## config.mk

```make
export PLATFORM = ihp-sg13g2
export DESIGN_NAME = tlc_phase_timer
export DESIGN_NICKNAME = d
export VERILOG_FILES = /design/src/rtl/tlc_pkg.sv /design/src/rtl/tlc_lamp_decode.sv /design/src/rtl/tlc_phase_timer.sv
export SDC_FILE = /design/constraint.sdc
export NUM_CORES = 1
export LEC_CHECK = 0
export BUFFER_PORTS_ARGS = -buffer_cell sg13g2_buf_2
export CAP_MARGIN = 20
export CELL_PAD_IN_SITES_DETAIL_PLACEMENT = 0
export CELL_PAD_IN_SITES_GLOBAL_PLACEMENT = 1
export CORE_MARGIN = 22
export CORE_UTILIZATION = 27
export CTS_BUF_LIST = sg13g2_buf_16
export CTS_CLUSTER_SIZE = 8
export DETAILED_ROUTE_END_ITERATION = 7
export HOLD_SLACK_MARGIN = 0.06
export PLACE_DENSITY = 0.65
export SYNTH_ARGS = -nofsm -noshare
export SYNTH_HDL_FRONTEND = slang
export SYNTH_SLANG_ARGS = --single-unit
```

## constraint.sdc

```tcl
create_clock -name i_clock -period 3.1 [get_ports i_clock]
set_input_delay 0.465 -clock i_clock [delete_from_list [all_inputs] [get_ports i_clock]]
set_output_delay 0.465 -clock i_clock [all_outputs]
set_load 0.01 [all_outputs]
```

## src/rtl/tlc_pkg.sv

```systemverilog
// Shared encodings for the traffic-light controller and its phase timer.
// Lamp buses are packed per lane, indexed by the lane number.
package tlc_pkg;

  typedef enum logic [1:0] {
    PH_IDLE   = 2'b00,
    PH_GREEN  = 2'b01,
    PH_YELLOW = 2'b10,
    PH_FAULT  = 2'b11
  } phase_e;

  localparam logic [1:0] LANE_W = 2'd0;
  localparam logic [1:0] LANE_S = 2'd1;
  localparam logic [1:0] LANE_E = 2'd2;
  localparam logic [1:0] LANE_N = 2'd3;

  localparam int LAMP_RED    = 2;
  localparam int LAMP_YELLOW = 1;
  localparam int LAMP_GREEN  = 0;

  typedef logic [3:0][2:0] lamp_bus_t;
  typedef logic [3:0][1:0] sensor_bus_t;

endpackage

```

## src/rtl/tlc_lamp_decode.sv

```systemverilog
// Combinational decode of the four lamp groups: single green/yellow lane
// detection and illegal-combination flag.
module tlc_lamp_decode
  import tlc_pkg::*;
(
  input  lamp_bus_t  i_lamps,
  output logic       o_one_green,
  output logic [1:0] o_green_lane,
  output logic       o_one_yellow,
  output logic [1:0] o_yellow_lane,
  output logic       o_illegal
);

  logic [2:0] w_g_cnt;
  logic [2:0] w_y_cnt;
  logic       w_multi;

  // NOTE: every variable gets a default before the loop so no latch is inferred.
  always_comb begin
    w_g_cnt       = '0;
    w_y_cnt       = '0;
    w_multi       = 1'b0;
    o_green_lane  = '0;
    o_yellow_lane = '0;
    for (int i = 0; i < 4; i++) begin
      if (i_lamps[i][LAMP_GREEN]) begin
        w_g_cnt      = w_g_cnt + 3'd1;
        o_green_lane = 2'(i);
      end
      if (i_lamps[i][LAMP_YELLOW]) begin
        w_y_cnt       = w_y_cnt + 3'd1;
        o_yellow_lane = 2'(i);
      end
      if ($countones(i_lamps[i]) > 1) w_multi = 1'b1;
    end
    o_one_green  = (w_g_cnt == 3'd1);
    o_one_yellow = (w_y_cnt == 3'd1);
    // Total green+yellow above one also covers two greens or two yellows.
    o_illegal    = w_multi || (({1'b0, w_g_cnt} + {1'b0, w_y_cnt}) > 4'd1);
  end

endmodule

```

## src/rtl/tlc_phase_timer.sv

```systemverilog
// Phase timer for tlc: tracks the active green/yellow phase from the lamps and
// raises the expiry strobes tlc waits on. Illegal lamp patterns latch FAULT.
module tlc_phase_timer
  import tlc_pkg::*;
#(
  parameter int G2Y_CYCLES = 30,
  parameter int Y2R_CYCLES = 10,
  parameter int EXT_STEP   = 5,
  parameter int CNT_W      = 8
) (
  input  logic       i_clock,
  input  logic       i_reset_b,
  input  logic [2:0] i_w_lamp,
  input  logic [2:0] i_s_lamp,
  input  logic [2:0] i_e_lamp,
  input  logic [2:0] i_n_lamp,
  input  logic [1:0] i_w_sensor,
  input  logic [1:0] i_s_sensor,
  input  logic [1:0] i_e_sensor,
  input  logic [1:0] i_n_sensor,
  output logic       o_g2y_timer,
  output logic       o_y2r_timer,
  output logic [1:0] o_phase,
  output logic [1:0] o_lane,
  output logic       o_fault
);

  localparam logic [CNT_W-1:0] Y2R_T = CNT_W'(Y2R_CYCLES);

  lamp_bus_t   w_lamps;
  sensor_bus_t w_sensors;
  logic        w_one_green, w_one_yellow, w_illegal;
  logic [1:0]  w_green_lane, w_yellow_lane;
  logic [CNT_W-1:0] w_green_target, w_cnt_inc;

  phase_e           r_state, w_next_state;
  logic [CNT_W-1:0] r_cnt, w_next_cnt;
  logic [CNT_W-1:0] r_target, w_next_target;
  logic [1:0]       r_lane, w_next_lane;

  assign w_lamps   = {i_n_lamp, i_e_lamp, i_s_lamp, i_w_lamp};
  assign w_sensors = {i_n_sensor, i_e_sensor, i_s_sensor, i_w_sensor};

  tlc_lamp_decode u_decode (
    .i_lamps       (w_lamps),
    .o_one_green   (w_one_green),
    .o_green_lane  (w_green_lane),
    .o_one_yellow  (w_one_yellow),
    .o_yellow_lane (w_yellow_lane),
    .o_illegal     (w_illegal)
  );

  // Sensor is only consumed at green entry, so later changes cannot stretch a phase.
  assign w_green_target = CNT_W'(G2Y_CYCLES)
                        + CNT_W'(EXT_STEP) * CNT_W'(w_sensors[w_green_lane]);
  assign w_cnt_inc      = (r_cnt == '1) ? r_cnt : r_cnt + 1'b1;

  always_comb begin
    w_next_state  = r_state;
    w_next_cnt    = r_cnt;
    w_next_target = r_target;
    w_next_lane   = r_lane;
    if (w_illegal || r_state == PH_FAULT) begin
      w_next_state = PH_FAULT;
    end else if (w_one_green) begin
      w_next_state = PH_GREEN;
      if (r_state == PH_GREEN && w_green_lane == r_lane) begin
        w_next_cnt = w_cnt_inc;
      end else begin
        w_next_cnt    = CNT_W'(1);
        w_next_lane   = w_green_lane;
        w_next_target = w_green_target;
      end
    end else if (w_one_yellow) begin
      w_next_state = PH_YELLOW;
      if (r_state == PH_YELLOW && w_yellow_lane == r_lane) begin
        w_next_cnt = w_cnt_inc;
      end else begin
        w_next_cnt    = CNT_W'(1);
        w_next_lane   = w_yellow_lane;
        w_next_target = Y2R_T;
      end
    end else begin
      w_next_state = PH_IDLE;
      w_next_cnt   = '0;
    end
  end

  // NOTE: state registers use non-blocking assignments so every flop samples pre-edge values.
  always_ff @(posedge i_clock or posedge i_reset_b) begin
    if (i_reset_b) begin
      r_state  <= PH_IDLE;
      r_cnt    <= '0;
      r_target <= '0;
      r_lane   <= '0;
    end else begin
      r_state  <= w_next_state;
      r_cnt    <= w_next_cnt;
      r_target <= w_next_target;
      r_lane   <= w_next_lane;
    end
  end

  assign o_phase     = r_state;
  assign o_lane      = (r_state == PH_GREEN || r_state == PH_YELLOW) ? r_lane : 2'd0;
  assign o_fault     = (r_state == PH_FAULT);
  assign o_g2y_timer = (r_state == PH_GREEN)  && (r_cnt >= r_target);
  assign o_y2r_timer = (r_state == PH_YELLOW) && (r_cnt >= r_target);

endmodule

```

## ihp-sg13g2_excerpts/config.mk

```make
# Some lines of ihp-sg13g2/config.mk
# The design's config.mk overrides what is set with ?=.
export DONT_USE_CELLS += \
sg13g2_lgcp_1 \
sg13g2_sighold \
sg13g2_slgcp_1 \
sg13g2_dfrbp_2
export IO_PLACER_V ?= Metal2
export IO_PLACER_H ?= Metal3
export CORE_MARGIN ?= 17.5
export PLACE_DENSITY ?= 0.65
export MIN_ROUTING_LAYER    ?= Metal2
export MAX_ROUTING_LAYER    ?= Metal5
```

## ihp-sg13g2_excerpts/tech.lef

```lef
# Some lines of ihp-sg13g2/lef/sg13g2_tech.lef
LAYER Metal1
  TYPE ROUTING ;
  DIRECTION HORIZONTAL ;
  PITCH 0.42 ;
  WIDTH 0.16 ;
END Metal1
LAYER Metal2
  TYPE ROUTING ;
  DIRECTION VERTICAL ;
  PITCH 0.48 ;
  WIDTH 0.20 ;
END Metal2
LAYER Metal3
  TYPE ROUTING ;
  DIRECTION HORIZONTAL ;
  PITCH 0.42 ;
  WIDTH 0.20 ;
END Metal3
LAYER Metal4
  TYPE ROUTING ;
  DIRECTION VERTICAL ;
  PITCH 0.48 ;
  WIDTH 0.20 ;
END Metal4
LAYER Metal5
  TYPE ROUTING ;
  DIRECTION HORIZONTAL ;
  PITCH 0.42 ;
  WIDTH 0.20 ;
END Metal5
# Some lines of ihp-sg13g2/lef/sg13g2_stdcell.lef
SITE CoreSite
  CLASS CORE ;
  SIZE 0.48 BY 3.78 ;
END CoreSite
```

## ihp-sg13g2_excerpts/setRC.tcl

```tcl
# Some lines of ihp-sg13g2/setRC.tcl
# kohm/um and pF/um, for estimates until the routed wires are extracted.
set_layer_rc -layer Metal2 -resistance 2.53519E-03 -capacitance 1.69121E-04
set_layer_rc -layer Metal3 -resistance 1.54329E-03 -capacitance 1.82832E-04
set_layer_rc -layer Metal4 -resistance 6.31424E-04 -capacitance 1.66454E-04
set_layer_rc -layer Metal5 -resistance 6.84051E-04 -capacitance 8.57431E-05
set_wire_rc -signal -resistance 2.07259E-03 -capacitance 1.73072E-04
set_wire_rc -clock -resistance 2.48603E-03 -capacitance 1.44812E-04
```

## ihp-sg13g2_excerpts/cells.lib

```liberty
/* Excerpt of the cell library that the flow read, with its values unchanged. Cells: for some kinds
   of gate, the type with the most total area after synthesis (run 1). Some cells of the worst setup
   path after synthesis (run 1) are included. Some of that path's arcs have their delay table, in
   full. Of an arc's conditions, only those that set its delay on the path are kept. The other
   tables are samples, cut to their first index points. Other cells, attributes and tables are
   omitted. */
/* ihp-sg13g2/lib/sg13g2_stdcell_typ_1p20V_25C.lib */
library (sg13g2_stdcell_typ_1p20V_25C) {
  delay_model : table_lookup;
  capacitive_load_unit (1,pf);
  leakage_power_unit : "1pW";
  time_unit : "1ns";
  voltage_unit : "1V";
  nom_temperature : 25;
  nom_voltage : 1.2;
  operating_conditions (sg13g2_stdcell_typ_1p20V_25C) {
    process : 1;
    temperature : 25;
    voltage : 1.2;
  }
  lu_table_template (TIMING_DELAY_7x7ds1) {
    variable_1 : input_net_transition;
    variable_2 : total_output_net_capacitance;
  }
  power_lut_template (passive_POWER_7x1ds1) {
    variable_1 : input_transition_time;
  }
  cell (sg13g2_a221oi_1) {
    area : 14.5152;
    pin (Y) {
      direction : "output";
      function : "!((A1*A2)+(B1*B2)+C1)";
      max_capacitance : 0.3;
      timing () {
        related_pin : "A2";
        timing_sense : negative_unate;
        timing_type : combinational;
        when : "(A1 * B1 * !B2 * !C1)";
        cell_rise (TIMING_DELAY_7x7ds1) {
          index_1 ("0.0186, 0.0966, 0.174, 0.3294, 0.6408, 1.263, 2.5074");
          index_2 ("0.001, 0.0234, 0.039, 0.0648, 0.108, 0.18, 0.3");
          values ( \
            "0.118621, 0.318279, 0.455509, 0.682144, 1.06126, 1.69295, 2.74547", \
            "0.148888, 0.349803, 0.48724, 0.714417, 1.09371, 1.72585, 2.77782", \
            "0.16945, 0.373222, 0.510878, 0.738071, 1.11769, 1.74922, 2.80309", \
            "0.200227, 0.415539, 0.554807, 0.782205, 1.16219, 1.79458, 2.84683", \
            "0.241427, 0.486626, 0.633852, 0.867223, 1.24912, 1.88153, 2.93511", \
            "0.2868, 0.592015, 0.759565, 1.01333, 1.41199, 2.05194, 3.10514", \
            "0.339234, 0.742133, 0.949066, 1.24206, 1.68704, 2.36914, 3.44898" \
          );
        }
      }
    }
    pin (A1) {
      direction : "input";
      capacitance : 0.00296655;
    }
    pin (A2) {
      direction : "input";
      capacitance : 0.00300247;
    }
    pin (B1) {
      direction : "input";
      capacitance : 0.00292453;
    }
    pin (B2) {
      direction : "input";
      capacitance : 0.00302059;
    }
    pin (C1) {
      direction : "input";
      capacitance : 0.0028559;
    }
  }
  cell (sg13g2_dfrbpq_1) {
    area : 48.9888;
    cell_leakage_power : 510.516;
    pin (Q) {
      direction : "output";
      function : "IQ";
      max_capacitance : 0.3;
    }
    pin (CLK) {
      direction : "input";
      capacitance : 0.00276968;
      internal_power () {
        rise_power (passive_POWER_7x1ds1) {
          index_1 ("0.0186, 0.0966");
          values ( \
            "0.0110468, 0.0106605" \
          );
        }
      }
    }
    pin (D) {
      direction : "input";
      capacitance : 0.00141962;
    }
    pin (RESET_B) {
      direction : "input";
      capacitance : 0.00508666;
    }
    ff (IQ,IQN) {
      clear : "RESET_B'";
      clocked_on : "CLK";
      next_state : "D";
    }
  }
  cell (sg13g2_mux2_1) {
    area : 18.144;
    cell_leakage_power : 246.339;
    pin (X) {
      direction : "output";
      function : "(!S*A0)+(S*A1)";
      max_capacitance : 0.3;
    }
    pin (A0) {
      direction : "input";
      capacitance : 0.00278055;
    }
    pin (A1) {
      direction : "input";
      capacitance : 0.00288461;
    }
    pin (S) {
      direction : "input";
      capacitance : 0.00505031;
    }
  }
  cell (sg13g2_mux2_2) {
    area : 19.9584;
    pin (X) {
      direction : "output";
      function : "(!S*A0)+(S*A1)";
      max_capacitance : 0.6;
      timing () {
        related_pin : "A0";
        timing_sense : positive_unate;
        timing_type : combinational;
        cell_fall (TIMING_DELAY_7x7ds1) {
          index_1 ("0.0186, 0.0966, 0.174, 0.3294, 0.6408, 1.263, 2.5074");
          index_2 ("0.001, 0.0468, 0.078, 0.1296, 0.216, 0.36, 0.6");
          values ( \
            "0.117344, 0.205617, 0.244768, 0.304757, 0.401746, 0.561746, 0.827735", \
            "0.150593, 0.239095, 0.278648, 0.338579, 0.435648, 0.595608, 0.862106", \
            "0.178231, 0.268842, 0.30834, 0.368692, 0.465879, 0.625767, 0.892101", \
            "0.221289, 0.316626, 0.357023, 0.417799, 0.515155, 0.675228, 0.941223", \
            "0.284356, 0.389728, 0.431096, 0.492923, 0.590769, 0.751275, 1.01732", \
            "0.367454, 0.490931, 0.535836, 0.59984, 0.696788, 0.857342, 1.12393", \
            "0.484498, 0.627835, 0.678827, 0.747027, 0.847704, 1.00781, 1.27385" \
          );
        }
      }
    }
    pin (A0) {
      direction : "input";
      capacitance : 0.00277208;
    }
    pin (A1) {
      direction : "input";
      capacitance : 0.00287527;
    }
    pin (S) {
      direction : "input";
      capacitance : 0.00504218;
    }
  }
  cell (sg13g2_o21ai_1) {
    area : 9.072;
    cell_leakage_power : 126.64;
    pin (Y) {
      direction : "output";
      function : "!((A1+A2)*B1)";
      max_capacitance : 0.3;
    }
    pin (A1) {
      direction : "input";
      capacitance : 0.00337155;
    }
    pin (A2) {
      direction : "input";
      capacitance : 0.0033406;
    }
    pin (B1) {
      direction : "input";
      capacitance : 0.00320963;
    }
  }
}
```

After elaboration in Yosys (flattened, before gate mapping). Cells that the tools add are included.

Div/mod/pow operators: 0. $mul: 1. Shift-type cells: 0. Bitwise logic cells: 1. $lt $le $gt $ge: 7. Muxes and demuxes: 37. Equal/unequal tests: 10. Add/sub/neg operators: 17. Reductions and logical operators: 9.

Operators by type and width (number): $add 32x1->32 (4); $gt 32x2->1 const B (4); $mux 8 (9); $mux 2 (13); $mux 3 (6); $add 3x1->3 const B (4); $add 1x1->2 (4); $add 8x1->8 const B (1); $eq 8x8->1 const B (1); $ge 8x8->1 (1); $mux 1 (8); $add 5x5->6 const A (1); $eq 3x1->1 const B (2); $mul 3x2->5 const A (1); $add 1x1->2 const B (2); $add 3x3->4 (1); $bmux 2 s2 (1); $eq 2x2->1 (2); $eq 2x2->1 const B (2); $gt 4x1->1 const B (1); $logic_and 1x1->1 (4); $reduce_and 4->1 (1); $logic_or 1x1->1 (3); $lt 2x3->1 const B (1); other kinds (5) (5).

Register bits after elaboration: 20. Output and inout bits: 7. Memory bits (writable): 0. Logic and storage cells: 86. Memory bits (read-only): 0. Bits in latches: 0. Memories kept: 0.

Logic depth before layout (Yosys ltp). Gate-level depths: netlist (run 1).

Word-level depth: 13. Mapped depth: 9. Depth with buffers taken out: 6.

Hierarchy. From an unflattened synthesis (run 1), not the netlist that was laid out.

Cells, all modules: 168. Area total of the unflattened synthesis: 2431.0 um^2.

Modules (own cells, without submodules): tlc_phase_timer (times used 1, area an instance 1955.7 um^2, cells each 122); tlc_lamp_decode (times used 1, area an instance 475.3 um^2, cells each 46).

Worst setup path after synthesis (run 1). No wires, ideal clock.

Path type: input -> register. Start: in i_e_lamp[0]. End: reg r_lane[1]. Setup slack: 1505 ps. Library setup time: 122 ps. Cell stages on the path: 7. Required time: 2978 ps. Arrival time: 1473 ps. Cells stage by stage: buf_4 > xor2_1 > mux2_2 > a221oi_1 > o21ai_1 > a21oi_2 > mux2_1.

Word-level cells in the longest chain between the ends: 9.

Ends and longest elaborated chain: from (decl) (RTL line tlc_phase_timer.sv:15) `input logic [2:0] i_e_lamp,`; $add 1x1->2 (not written as such) / $mux 3 (equally long branches) (RTL line tlc_lamp_decode.sv:34, tlc_lamp_decode.sv:26); $add 32x1->32 (not written as such) / $add 3x1->3 (equally long branches) (RTL line tlc_lamp_decode.sv:34, tlc_lamp_decode.sv:27); $gt 32x2->1 / $mux 3 (equally long branches) (RTL line tlc_lamp_decode.sv:34, tlc_lamp_decode.sv:26); $mux 1 / $add 3x3->4 (equally long branches) (RTL line tlc_lamp_decode.sv:34, tlc_lamp_decode.sv:39); $mux 1 / $gt 4x1->1 (equally long branches) (RTL line tlc_lamp_decode.sv:34, tlc_lamp_decode.sv:39); $logic_or 1x1->1 (RTL line tlc_lamp_decode.sv:39) `o_illegal = w_multi || (({1'b0, w_g_cnt} + {1'b0, w_y_cnt}) > 4'd1);`; $logic_or 1x1->1 (RTL line tlc_phase_timer.sv:63) `if (w_illegal || r_state == PH_FAULT) begin`; $not 1->1 (no source line); $reduce_and 4->1 (no source line); to (signal assigned) (RTL line tlc_phase_timer.sv:100) `r_lane <= w_next_lane;`; to (decl) (RTL line tlc_phase_timer.sv:39) `logic [1:0] r_lane, w_next_lane;`.

Several ways; a longest one is shown, not always the timed one. The select of a mux whose other input is x is not followed. A chain may end at the register's enable or synchronous reset.

Final worst setup path (run 1).
Start: in i_e_lamp[0]. End: reg r_lane[0].

Same word-level chain as after synthesis.

Cells and area after synthesis (run 1), for the excerpt's cell types.
Instances and area: dfrbpq_1 (number 18, area of all instances 881.8 um^2); o21ai_1 (number 23, area of all instances 208.7 um^2); mux2_1 (number 9, area of all instances 163.3 um^2); a221oi_1 (number 5, area of all instances 72.6 um^2); mux2_2 (number 1, area of all instances 20.0 um^2); types not in the excerpt (27) (number 152, area of all instances 1432.9 um^2); all cells (number 208, area of all instances 2779.2 um^2).

Worst setup path after synthesis (run 1), arc by arc. No wires, ideal clock.

Path type: input -> register. Arrival at the input port: 0.4650 ns.

Arc by arc: buf_4 (timing arc A to X, transitions fall to fall, input transition 0.0000 ns, load capacitance 0.0303 pF, cell delay 0.0738 ns); xor2_1 (timing arc A to X, transitions fall to fall, input transition 0.0372 ns, load capacitance 0.0115 pF, cell delay 0.1234 ns); mux2_2 (timing arc A0 to X, transitions fall to fall, input transition 0.0879 ns, load capacitance 0.0117 pF, cell delay 0.1676 ns); a221oi_1 (timing arc A2 to Y, transitions fall to rise, input transition 0.0503 ns, load capacitance 0.0056 pF, cell delay 0.1724 ns); o21ai_1 (timing arc B1 to Y, transitions rise to fall, input transition 0.1402 ns, load capacitance 0.0117 pF, cell delay 0.1176 ns); a21oi_2 (timing arc A2 to Y, transitions fall to rise, input transition 0.0967 ns, load capacitance 0.0290 pF, cell delay 0.1644 ns); mux2_1 (timing arc S to X, transitions rise to fall, input transition 0.1535 ns, load capacitance 0.0014 pF, cell delay 0.1889 ns).

Arrival time: 1.4732 ns. Required time: 2.9780 ns. Setup slack: 1.5048 ns.

==> impl_metrics.json, run 1 <==
{
  "worst-setup-path-type": "input pin to register",
  "synth_top_area_share": 0.317,
  "port_buffers": 28,
  "clkTransAtPathRegs_ps": 20,
  "gp_congestion": 0.487,
  "grt_setup_unrepaired": "no",
  "layoutNonFillerInstCount": 246,
  "ant_nets": 0,
  "yosys_warnings": 1,
  "root_buffer": "buf_16",
  "status": "completed",
  "io_pins": 29,
  "setup-violations-final": 0,
  "grt_util_all_layers": 0.0390,
  "top_layer": "Metal4",
  "slowest_delay_ps": 210,
  "vias": 1520,
  "wl_metal4_microns": 59,
  "synth_area_leaders": "dfrbpq_1, o21ai_1, mux2_1, a22oi_1, a21oi_1",
  "p_leak_nw": 428,
  "yosys.area.top_type": "dfrbpq_1",
  "dp_hpwl_mm": 4.93,
  "crit_chain": "buf_2, buf_1, buf_1, xor2_1, mux2_2, a221oi_1, o21ai_1, a21oi_2, mux2_1",
  "cts_resized": 0,
  "worst_path_max_delay_cell": "a221oi_1",
  "critPathBufInv": 3,
  "wl_mm": 6.02,
  "synth_comb_area_leader": "simple AND/OR/NAND/NOR gates",
  "insertion_delay_ps": 130,
  "peakVddDrop_mv": 2.54,
  "grt_max_degree": 9,
  "end_kind": "register",
  "ys_seq_area_frac": 0.317,
  "synth-seq-cells": 18,
  "cp_max_fo": 7,
  "synth.mux.area_fraction": 0.0659,
  "arrival_ps": 2000,
  "die_w_microns": 145,
  "finalCriticalPeriod_ps": 1980,
  "drv_slew": 0,
  "cts_tree": "done",
  "cap_violations": 0,
  "grt_pass1_wl_mm": 9.60,
  "drv_fanout": 0,
  "wl_per_cell_microns": 24.5,
  "rows": 26,
  "drc": 0,
  "grt_overflow": 0,
  "metal3_length_mm": 2.81,
  "cts_max_path_buffers": 2,
  "yosysMostFrequentCell": "o21ai_1",
  "syn_nets": 230,
  "cts_hold_buf": 0,
  "design.die.area_sq_mm": 0.0212,
  "dp_slack_ps": 985,
  "synthXorXnorAreaFrac": 0.0366,
  "cts_inserted_buffers": 5,
  "timing.fmax_ghz": 0.505,
  "drive_above_1_share": 0.154,
  "h-tree-depth": 2,
  "place_inst": 239,
  "finalHoldViolations": 0,
  "hp-class": "register to register",
  "final_nets": 268,
  "critical_path_required_ps": 3110,
  "synth_compound_area_frac": 0.215,
  "ys_types": 32,
  "worst_pin_slew_ps": 403,
  "netlist_top_cells_count": "o21ai_1, dfrbpq_1, inv_1",
  "cts_setup_buffers": 0,
  "antenna_found_initial": 0,
  "start_kind": "input pin",
  "synth.cell_area_sq_mm": 0.00278,
  "diodes": 0,
  "tap_cells": 0,
  "critical_path.top_delay_family": "compound AO/OA/AOI/OAI gates",
  "syn_to_final_growth_pct": 16.9,
  "finClkSkew_ps": 0.824,
  "start_util": 0.279,
  "grt_pass1_vias": 1574,
  "first_pass_iters": 4,
  "setup_tns_ps": 0,
  "synth-simple-area-share": 0.293,
  "viasPerCell": 6.18,
  "crit_top_cell": "buf_1",
  "fin_hold_ws_ps": 301,
  "setup_ws_ps": 1120,
  "wl_metal2_mm": 3.15,
  "ys.flop_type": "dfrbpq_1",
  "cts.sinks": 18,
  "die-height_microns": 145,
  "avgSynthCellArea_sq_um": 13.4,
  "p_per_area_mw_per_mm2": 209,
  "core_region_area_sq_mm": 0.00995,
  "synth_cells": 208,
  "utilization": 0.326,
  "drt-initial-drc-count": 85,
  "fin_crit_sh": 0.639,
  "relSlewSlack": 0.839
}
==> cell type report <==
type,instances,area (sq um)
Inverter,18,99.8
Sequential cell,18,882
Clock buffer,5,227
Multi-Input combinational cell,164,1700
Clock inverter,2,10.9
Fill cell,696,6700
Timing Repair Buffer,39,334
==> cell families (layout without fill, tap and decap cells) <==
family | Yosys count | in the layout
xor gates and xnor gates | 7 | 7
muxes | 10 | 10
DFF | 18 | 18
and+or+nand+nor | 89 | 89
AOI/OAI and AO/OA | 58 | 58
buffers and inverters | 26 | 64
==> power breakdown <==
group | switching [mW] | internal [mW]
sequential | 0.000715 | 0.294
clock | 0.0790 | 0.236
combinational | 0.0382 | 0.0290
total | 0.118 | 0.559
==> final timing paths <==
| path | slack (ps) | endpoint | depth (start not counted) | start |
|---|---|---|---|---|
| max in group asynchronous | 1940 | r_cnt[1] | 4 | i_reset_b |
| setup / recovery | 1120 | r_lane[0] | 9 | i_e_lamp[0] |
| hold / removal | 300 | r_target[1] | 2 | r_target[1] |
| setup reg to reg | 1520 | r_cnt[1] | 8 | o_phase[1] |
| min in group asynchronous | 590 | r_target[4] | 2 | i_reset_b |
| hold reg to reg | 300 | r_target[1] | 2 | r_target[1] |
==> sequential cells by signal (all words and copies together), names as in the netlist <==
signal / flops
r_cnt: 8
r_target: 6
o_phase: 2
r_lane: 2
==> cells in the final DEF, fill, tap and decap left out, types with 2 or more instances in the layout <==
master,Yosys,routed
buf_2,3,28
o21ai_1,23,23
inv_1,17,19
dfrbpq_1,18,18
nand2_1,15,15
nand2b_1,13,13
a21oi_1,13,13
nor2_1,12,12
a22oi_1,12,12
buf_1,1,11
mux2_1,9,9
or2_1,8,8
nand3_1,7,7
nor3_1,7,7
nor2b_1,6,6
and2_1,6,6
xnor2_1,5,5
a221oi_1,5,5
nor4_1,5,5
buf_16,0,5
a21o_1,3,3
or3_1,3,3
xor2_1,2,2
a21oi_2,2,2
nand4_1,2,2
or4_1,2,2
==> stage by stage <==
stage	area (sq um)	power (mW)
floorplan	2780	0.344
global placement	3010	0.364
detailed placement	3010	0.363
CTS	3250	0.681
global route	3250	0.696
finish	3250	0.678
==> routing by layer <==
| metal | track usage | vias up |
|---|---|---|
| Metal5 | 0 | - |
| Metal4 | 0 | 0 |
| Metal3 | 0.0660 | 12 |
| Metal2 | 0.0933 | 678 |
| Metal1 | - | 830 |
==> worst register-to-register path, stage delays in order, from the launching register on <==
cell	delay, ps
dfrbpq_1	200
a22oi_1	120
nand4_1	140
nor4_1	240
o21ai_1	230
buf_1	180
inv_2	50
buf_1	170
a22oi_1	110
(Power assumes the default switching activity.)
==> run 2, diff against run 1 <==
--- a/config.mk
+++ b/config.mk
@@ -15,7 +15,7 @@
 export CTS_CLUSTER_SIZE = 8
 export DETAILED_ROUTE_END_ITERATION = 7
 export HOLD_SLACK_MARGIN = 0.06
-export PLACE_DENSITY = 0.65
+export PLACE_DENSITY = 0.67
 export SYNTH_ARGS = -nofsm -noshare
 export SYNTH_HDL_FRONTEND = slang
 export SYNTH_SLANG_ARGS = --single-unit
==> constraint.sdc (replaced) <==
create_clock -name i_clock -period 1.8 [get_ports i_clock]
set_input_delay 0.27 -clock i_clock [delete_from_list [all_inputs] [get_ports i_clock]]
set_output_delay 0.27 -clock i_clock [all_outputs]
set_load 0.01 [all_outputs]
==> run 2 against run 1 <==
  * Power is 72% higher
  * Critical path type unchanged
  * Clock-buffer cell count unchanged
  * Largest power group unchanged
  * Sequential share of layout area down 0.18 points
  * Critical endpoint is now r_cnt[2]
  * Via count decreased by 1.1%
  * Worst hold slack better by 14 ps
  * Wire length decreased by 3.3%
==> impl_metrics.json, run 2 (synthesis gave the netlist of run 1 again) <==
{
  "status": "completed",
  "cap_violations": 0,
  "drt-initial-drc-count": 48,
  "rows": 26,
  "worst-setup-path-type": "input pin to register",
  "grt_setup_unrepaired": "no",
  "drv_slew": 0,
  "ant_nets": 0,
  "cts_max_path_buffers": 2,
  "cts_setup_buffers": 0,
  "relSlewSlack": 0.839,
  "finalCriticalPeriod_ps": 1500,
  "diodes": 0,
  "grt_pass1_wl_mm": 9.55,
  "setup_ws_ps": 301,
  "finalHoldViolations": 0,
  "viasPerCell": 6.04,
  "drc": 0,
  "port_buffers": 28,
  "tap_cells": 0,
  "setup_tns_ps": 0,
  "wl_per_cell_microns": 23.4,
  "hp-class": "register to register",
  "cts_resized": 0,
  "largest_register_ff_count": 8,
  "cts_inserted_buffers": 5,
  "peakVddDrop_mv": 2.35,
  "final_cell_mix": "buf_2, o21ai_1, inv_1, dfrbpq_1, nand2_1",
  "power_mw": 1.17,
  "cts.sinks": 18,
  "syn_to_final_growth_pct": 17.7,
  "design.die.area_sq_mm": 0.0212,
  "h-tree-depth": 2,
  "setup-violations-final": 0,
  "critical_path_required_ps": 1800,
  "fin_hold_ws_ps": 315,
  "start_kind": "input pin",
  "insertion_delay_ps": 130,
  "core_region_area_sq_mm": 0.00995,
  "root_buffer": "buf_16",
  "regMostFlops": "r_cnt",
  "end_kind": "register",
  "utilization": 0.329,
  "cts_tree": "done",
  "arrival_ps": 1500,
  "layout_commonest_cell": "buf_2",
  "cts_hold_buf": 0,
  "p_leak_nw": 429,
  "grt_pass1_vias": 1614,
  "die-height_microns": 145,
  "wl_mm": 5.82,
  "grt_overflow": 0,
  "antenna_found_initial": 0,
  "gp_congestion": 0.497,
  "vias": 1503,
  "first_pass_iters": 4,
  "clkTransAtPathRegs_ps": 20,
  "fin_crit_sh": 0.833,
  "drv_fanout": 0,
  "grt_util_all_layers": 0.0387,
  "timing.fmax_ghz": 0.667,
  "reg.largest.list": "r_cnt: 8 flops, r_target: 6 flops",
  "cp_max_fo": 8,
  "finClkSkew_ps": 2.76,
  "die_w_microns": 145,
  "drive_above_1_share": 0.153,
  "worst_pin_slew_ps": 405,
  "final_nets": 271,
  "grt_max_degree": 9,
  "dp_hpwl_mm": 4.83,
  "p_per_area_mw_per_mm2": 356,
  "dp_slack_ps": 149,
  "io_pins": 29,
  "start_util": 0.279
}
## run 2: critical path, stage by stage
cell and delay [ps]:
buf_2 110, xnor2_1 180, xnor2_1 140, a22oi_1 90
o21ai_1 190, buf_1 200, inv_2 70, buf_1 140
a22oi_1 100
## run 2: through the flow
| step | instance area (sq um) | cells |
|---|---|---|
| floorplan | 2780 | 208 |
| global placement | 3030 | 242 |
| detailed placement | 3030 | 242 |
| CTS | 3270 | 249 |
| global route | 3270 | 249 |
| finish | 3270 | 249 |
## run 2: final cells by class
cell class | count | area (sq um)
Fill cell | 683 | 6680
Sequential cell | 18 | 882
Inverter | 18 | 99.8
Clock buffer | 5 | 227
Multi-Input combinational cell | 164 | 1700
Timing Repair Buffer | 42 | 356
Clock inverter | 2 | 10.9
## run 2: power breakdown
part,switching (mW),internal (mW)
registers,0.00121,0.506
logic,0.0653,0.0507
clock network,0.134,0.407
total,0.201,0.964
## run 2: final timing paths
| path | startpoint | end | slack [ps] | cells after the start |
|---|---|---|---|---|
| setup reg to reg | o_phase[1] | r_cnt[2] | 400 | 8 |
| min in group asynchronous | i_reset_b | r_target[2] | 390 | 2 |
| hold reg to reg | r_target[0] | r_target[0] | 320 | 1 |
| hold / removal | r_target[0] | r_target[0] | 320 | 1 |
| setup / recovery | i_s_lamp[0] | r_cnt[2] | 300 | 9 |
| max in group asynchronous | i_reset_b | r_cnt[7] | 1110 | 3 |
## run 2: routing by layer
layer	vias to the layer above	GRT usage	wire, microns
Metal3	8	0.0650	2680
Metal4	0	0	21
Metal5	-	0	0
Metal2	664	0.0931	3110
Metal1	831	-	-
==> run 3, diff against run 2 <==
==> constraint.sdc (replaced) <==
create_clock -name i_clock -period 1.3 [get_ports i_clock]
set_input_delay 0.195 -clock i_clock [delete_from_list [all_inputs] [get_ports i_clock]]
set_output_delay 0.195 -clock i_clock [all_outputs]
set_load 0.01 [all_outputs]
==> run 3 against run 2 <==
  * Final area grew 17%
  * Global-route usage rose by 0.33 points
  * Cell count is 16% higher
  * Combinational power grew 74%
  * Sequential power up 39%
  * Sequential share of layout area down 3.8 points
  * Core utilization is 5.6 points higher
  * Highest routed layer unchanged
  * Via count up 9.8%
  * Die area unchanged
  * Clock skew is 2.2 ps lower
==> impl_metrics.json, run 3 (synthesis gave the netlist of run 1 again) <==
{
  "p_leak_nw": 405,
  "r2r_cells": 8,
  "cp_num_cells": 10,
  "cts_tree": "done",
  "dp_slack_ps": -193,
  "wl_per_cell_microns": 22.2,
  "timing.fmax_ghz": 0.809,
  "diodes": 0,
  "grt_util_all_layers": 0.0420,
  "regMostFlops": "r_cnt",
  "core_region_area_sq_mm": 0.00995,
  "r2r_end": "r_target[0]",
  "worst_path_max_delay_cell": "nor4_2",
  "syn_to_final_growth_pct": 37.7,
  "die-height_microns": 145,
  "port_buffers": 28,
  "critical_path_required_ps": 1310,
  "start_util": 0.279,
  "h-tree-depth": 2,
  "grt_setup_unrepaired": "yes",
  "start_kind": "input pin",
  "root_buffer": "buf_16",
  "end_kind": "register",
  "dp_hpwl_mm": 5.27,
  "crit_chain": "buf_4, buf_4, o21ai_1, nand4_1, nor4_2, o21ai_1, buf_1, a21oi_2, buf_8, mux2_1",
  "drt-initial-drc-count": 56,
  "first_pass_iters": 4,
  "fillers": 656,
  "tap_cells": 0,
  "drive_above_1_share": 0.221,
  "drv_fanout": 0,
  "layout_commonest_cell": "buf_1",
  "antenna_found_initial": 0,
  "insertion_delay_ps": 130,
  "hp-class": "register to register",
  "slowest_delay_ps": 160,
  "reg2reg_slack_ps": 70,
  "finClkSkew_ps": 0.574,
  "wl_mm": 6.40,
  "relSlewSlack": 0.857,
  "stdcell_area_sq_mm": 0.00383,
  "io_pins": 29,
  "rows": 26,
  "cp_max_fo": 8,
  "critPathBufInv": 4,
  "worst-setup-path-type": "input pin to register",
  "finalCriticalPeriod_ps": 1240,
  "setup-violations-final": 0,
  "cap_violations": 0,
  "drv_slew": 0,
  "utilization": 0.384,
  "viasPerCell": 5.71,
  "setup_ws_ps": 63.2,
  "critical_path.top_delay_family": "buffers and inverters",
  "finalHoldViolations": 0,
  "clkTransAtPathRegs_ps": 20,
  "final_cell_mix": "buf_1, buf_2, o21ai_1, inv_1, dfrbpq_1",
  "crit_end": "r_target[0]",
  "peakVddDrop_mv": 7.98,
  "drc": 0,
  "final_nets": 311,
  "grt_pass1_wl_mm": 10.3,
  "cp-startpoint": "i_e_lamp[0]",
  "fin_crit_sh": 0.951,
  "arrival_ps": 1250,
  "grt_max_degree": 9,
  "gp_congestion": 0.495,
  "die_w_microns": 145,
  "place_area_sq_mm": 0.00341,
  "grt_pass1_vias": 1757,
  "worst_pin_slew_ps": 358,
  "cts.sinks": 18,
  "design.die.area_sq_mm": 0.0212,
  "cts_inserted_buffers": 5,
  "vias": 1650,
  "ant_nets": 0,
  "cts_max_path_buffers": 2,
  "largest_register_ff_count": 8,
  "status": "completed",
  "grt_overflow": 0,
  "r2r_start": "o_phase[1]",
  "reg.largest.list": "r_cnt: 8 flops, r_target: 6 flops",
  "p_per_area_mw_per_mm2": 432
}
run 3: changes by cell type in the layout (fill, tap and decap cells not counted), moves of 2 or more:
| cell | before | now |
|---|---|---|
| buf_1 | 14 | 36 |
| buf_2 | 28 | 32 |
| buf_4 | 0 | 5 |
| buf_8 | 0 | 8 |
| dfrbpq_1 | 18 | 16 |
| dfrbpq_2 | 0 | 2 |
| nor3_1 | 7 | 5 |
| nor3_2 | 0 | 2 |
| nor4_1 | 5 | 3 |
| nor4_2 | 1 | 3 |
run 3: cell type report:
class | count | area [sq um] | area share
Sequential cell | 18 | 885 | 0.231
Timing Repair Buffer | 82 | 858 | 0.224
Clock inverter | 2 | 10.9 | 0.00284
Multi-Input combinational cell | 164 | 1740 | 0.455
Clock buffer | 5 | 227 | 0.0593
Inverter | 18 | 103 | 0.0270
run 3: power breakdown:
part | switching (mW) | internal [mW]
combinational | 0.101 | 0.101
sequential | 0.00174 | 0.701
clock | 0.186 | 0.563
run 3: repair_timing:
| action | 4_1_cts | 5_1_grt |
|---|---|---|
| endpoints found under the setup margin | 7 | 18 |
| pin swaps | 0 | 23 |
| hold buffers | 0 | 0 |
| gates resized for setup | 2 | 20 |
| setup buffers | 0 | 2 |
run 3: worst min-delay path by stage:
| stage | startpoint | to | slack (ps) | cells past startpoint |
|---|---|---|---|---|
| after floorplan | r_target[1] | r_target[1] | 280 | 2 |
| after global placement | r_target[1] | r_target[1] | 310 | 2 |
| after detailed placement | r_target[1] | r_target[1] | 310 | 2 |
| after CTS | r_target[1] | r_target[1] | 310 | 2 |
| after global routing | r_target[1] | r_target[1] | 330 | 2 |
| final | r_target[1] | r_target[1] | 310 | 2 |
run 3: layer usage:
layer,vias to the layer above,share of wire,wire (microns),global-route usage
Metal1,918,-,-,-
Metal2,722,0.55,3520,0.102
Metal3,10,0.45,2860,0.0696
Metal4,0,0.0037,24,0
Metal5,-,0,0,0
run 3: through the flow:
| step | instances | setup TNS (ps) | hold slack, ps | power [mW] |
|---|---|---|---|---|
| 2_1_floorplan | 208 | 0 | 280 | 0.820 |
| 4_1_cts | 287 | 0 | 314 | 1.65 |
| 3_5_place_dp | 280 | -2180 | 307 | 0.894 |
| 5_1_grt | 289 | -123 | 326 | 1.71 |
| 6_report | 289 | 0 | 313 | 1.65 |
| 3_3_place_gp | 280 | -2080 | 305 | 0.893 |
run 3: worst reg2reg max path, stage delays in order, from the launching register on:
cell,delay [ps]
dfrbpq_1,170
a22oi_1,90
nand4_1,130
nor4_2,160
o21ai_1,130
buf_1,100
a21oi_2,70
buf_8,90
mux2_1,160
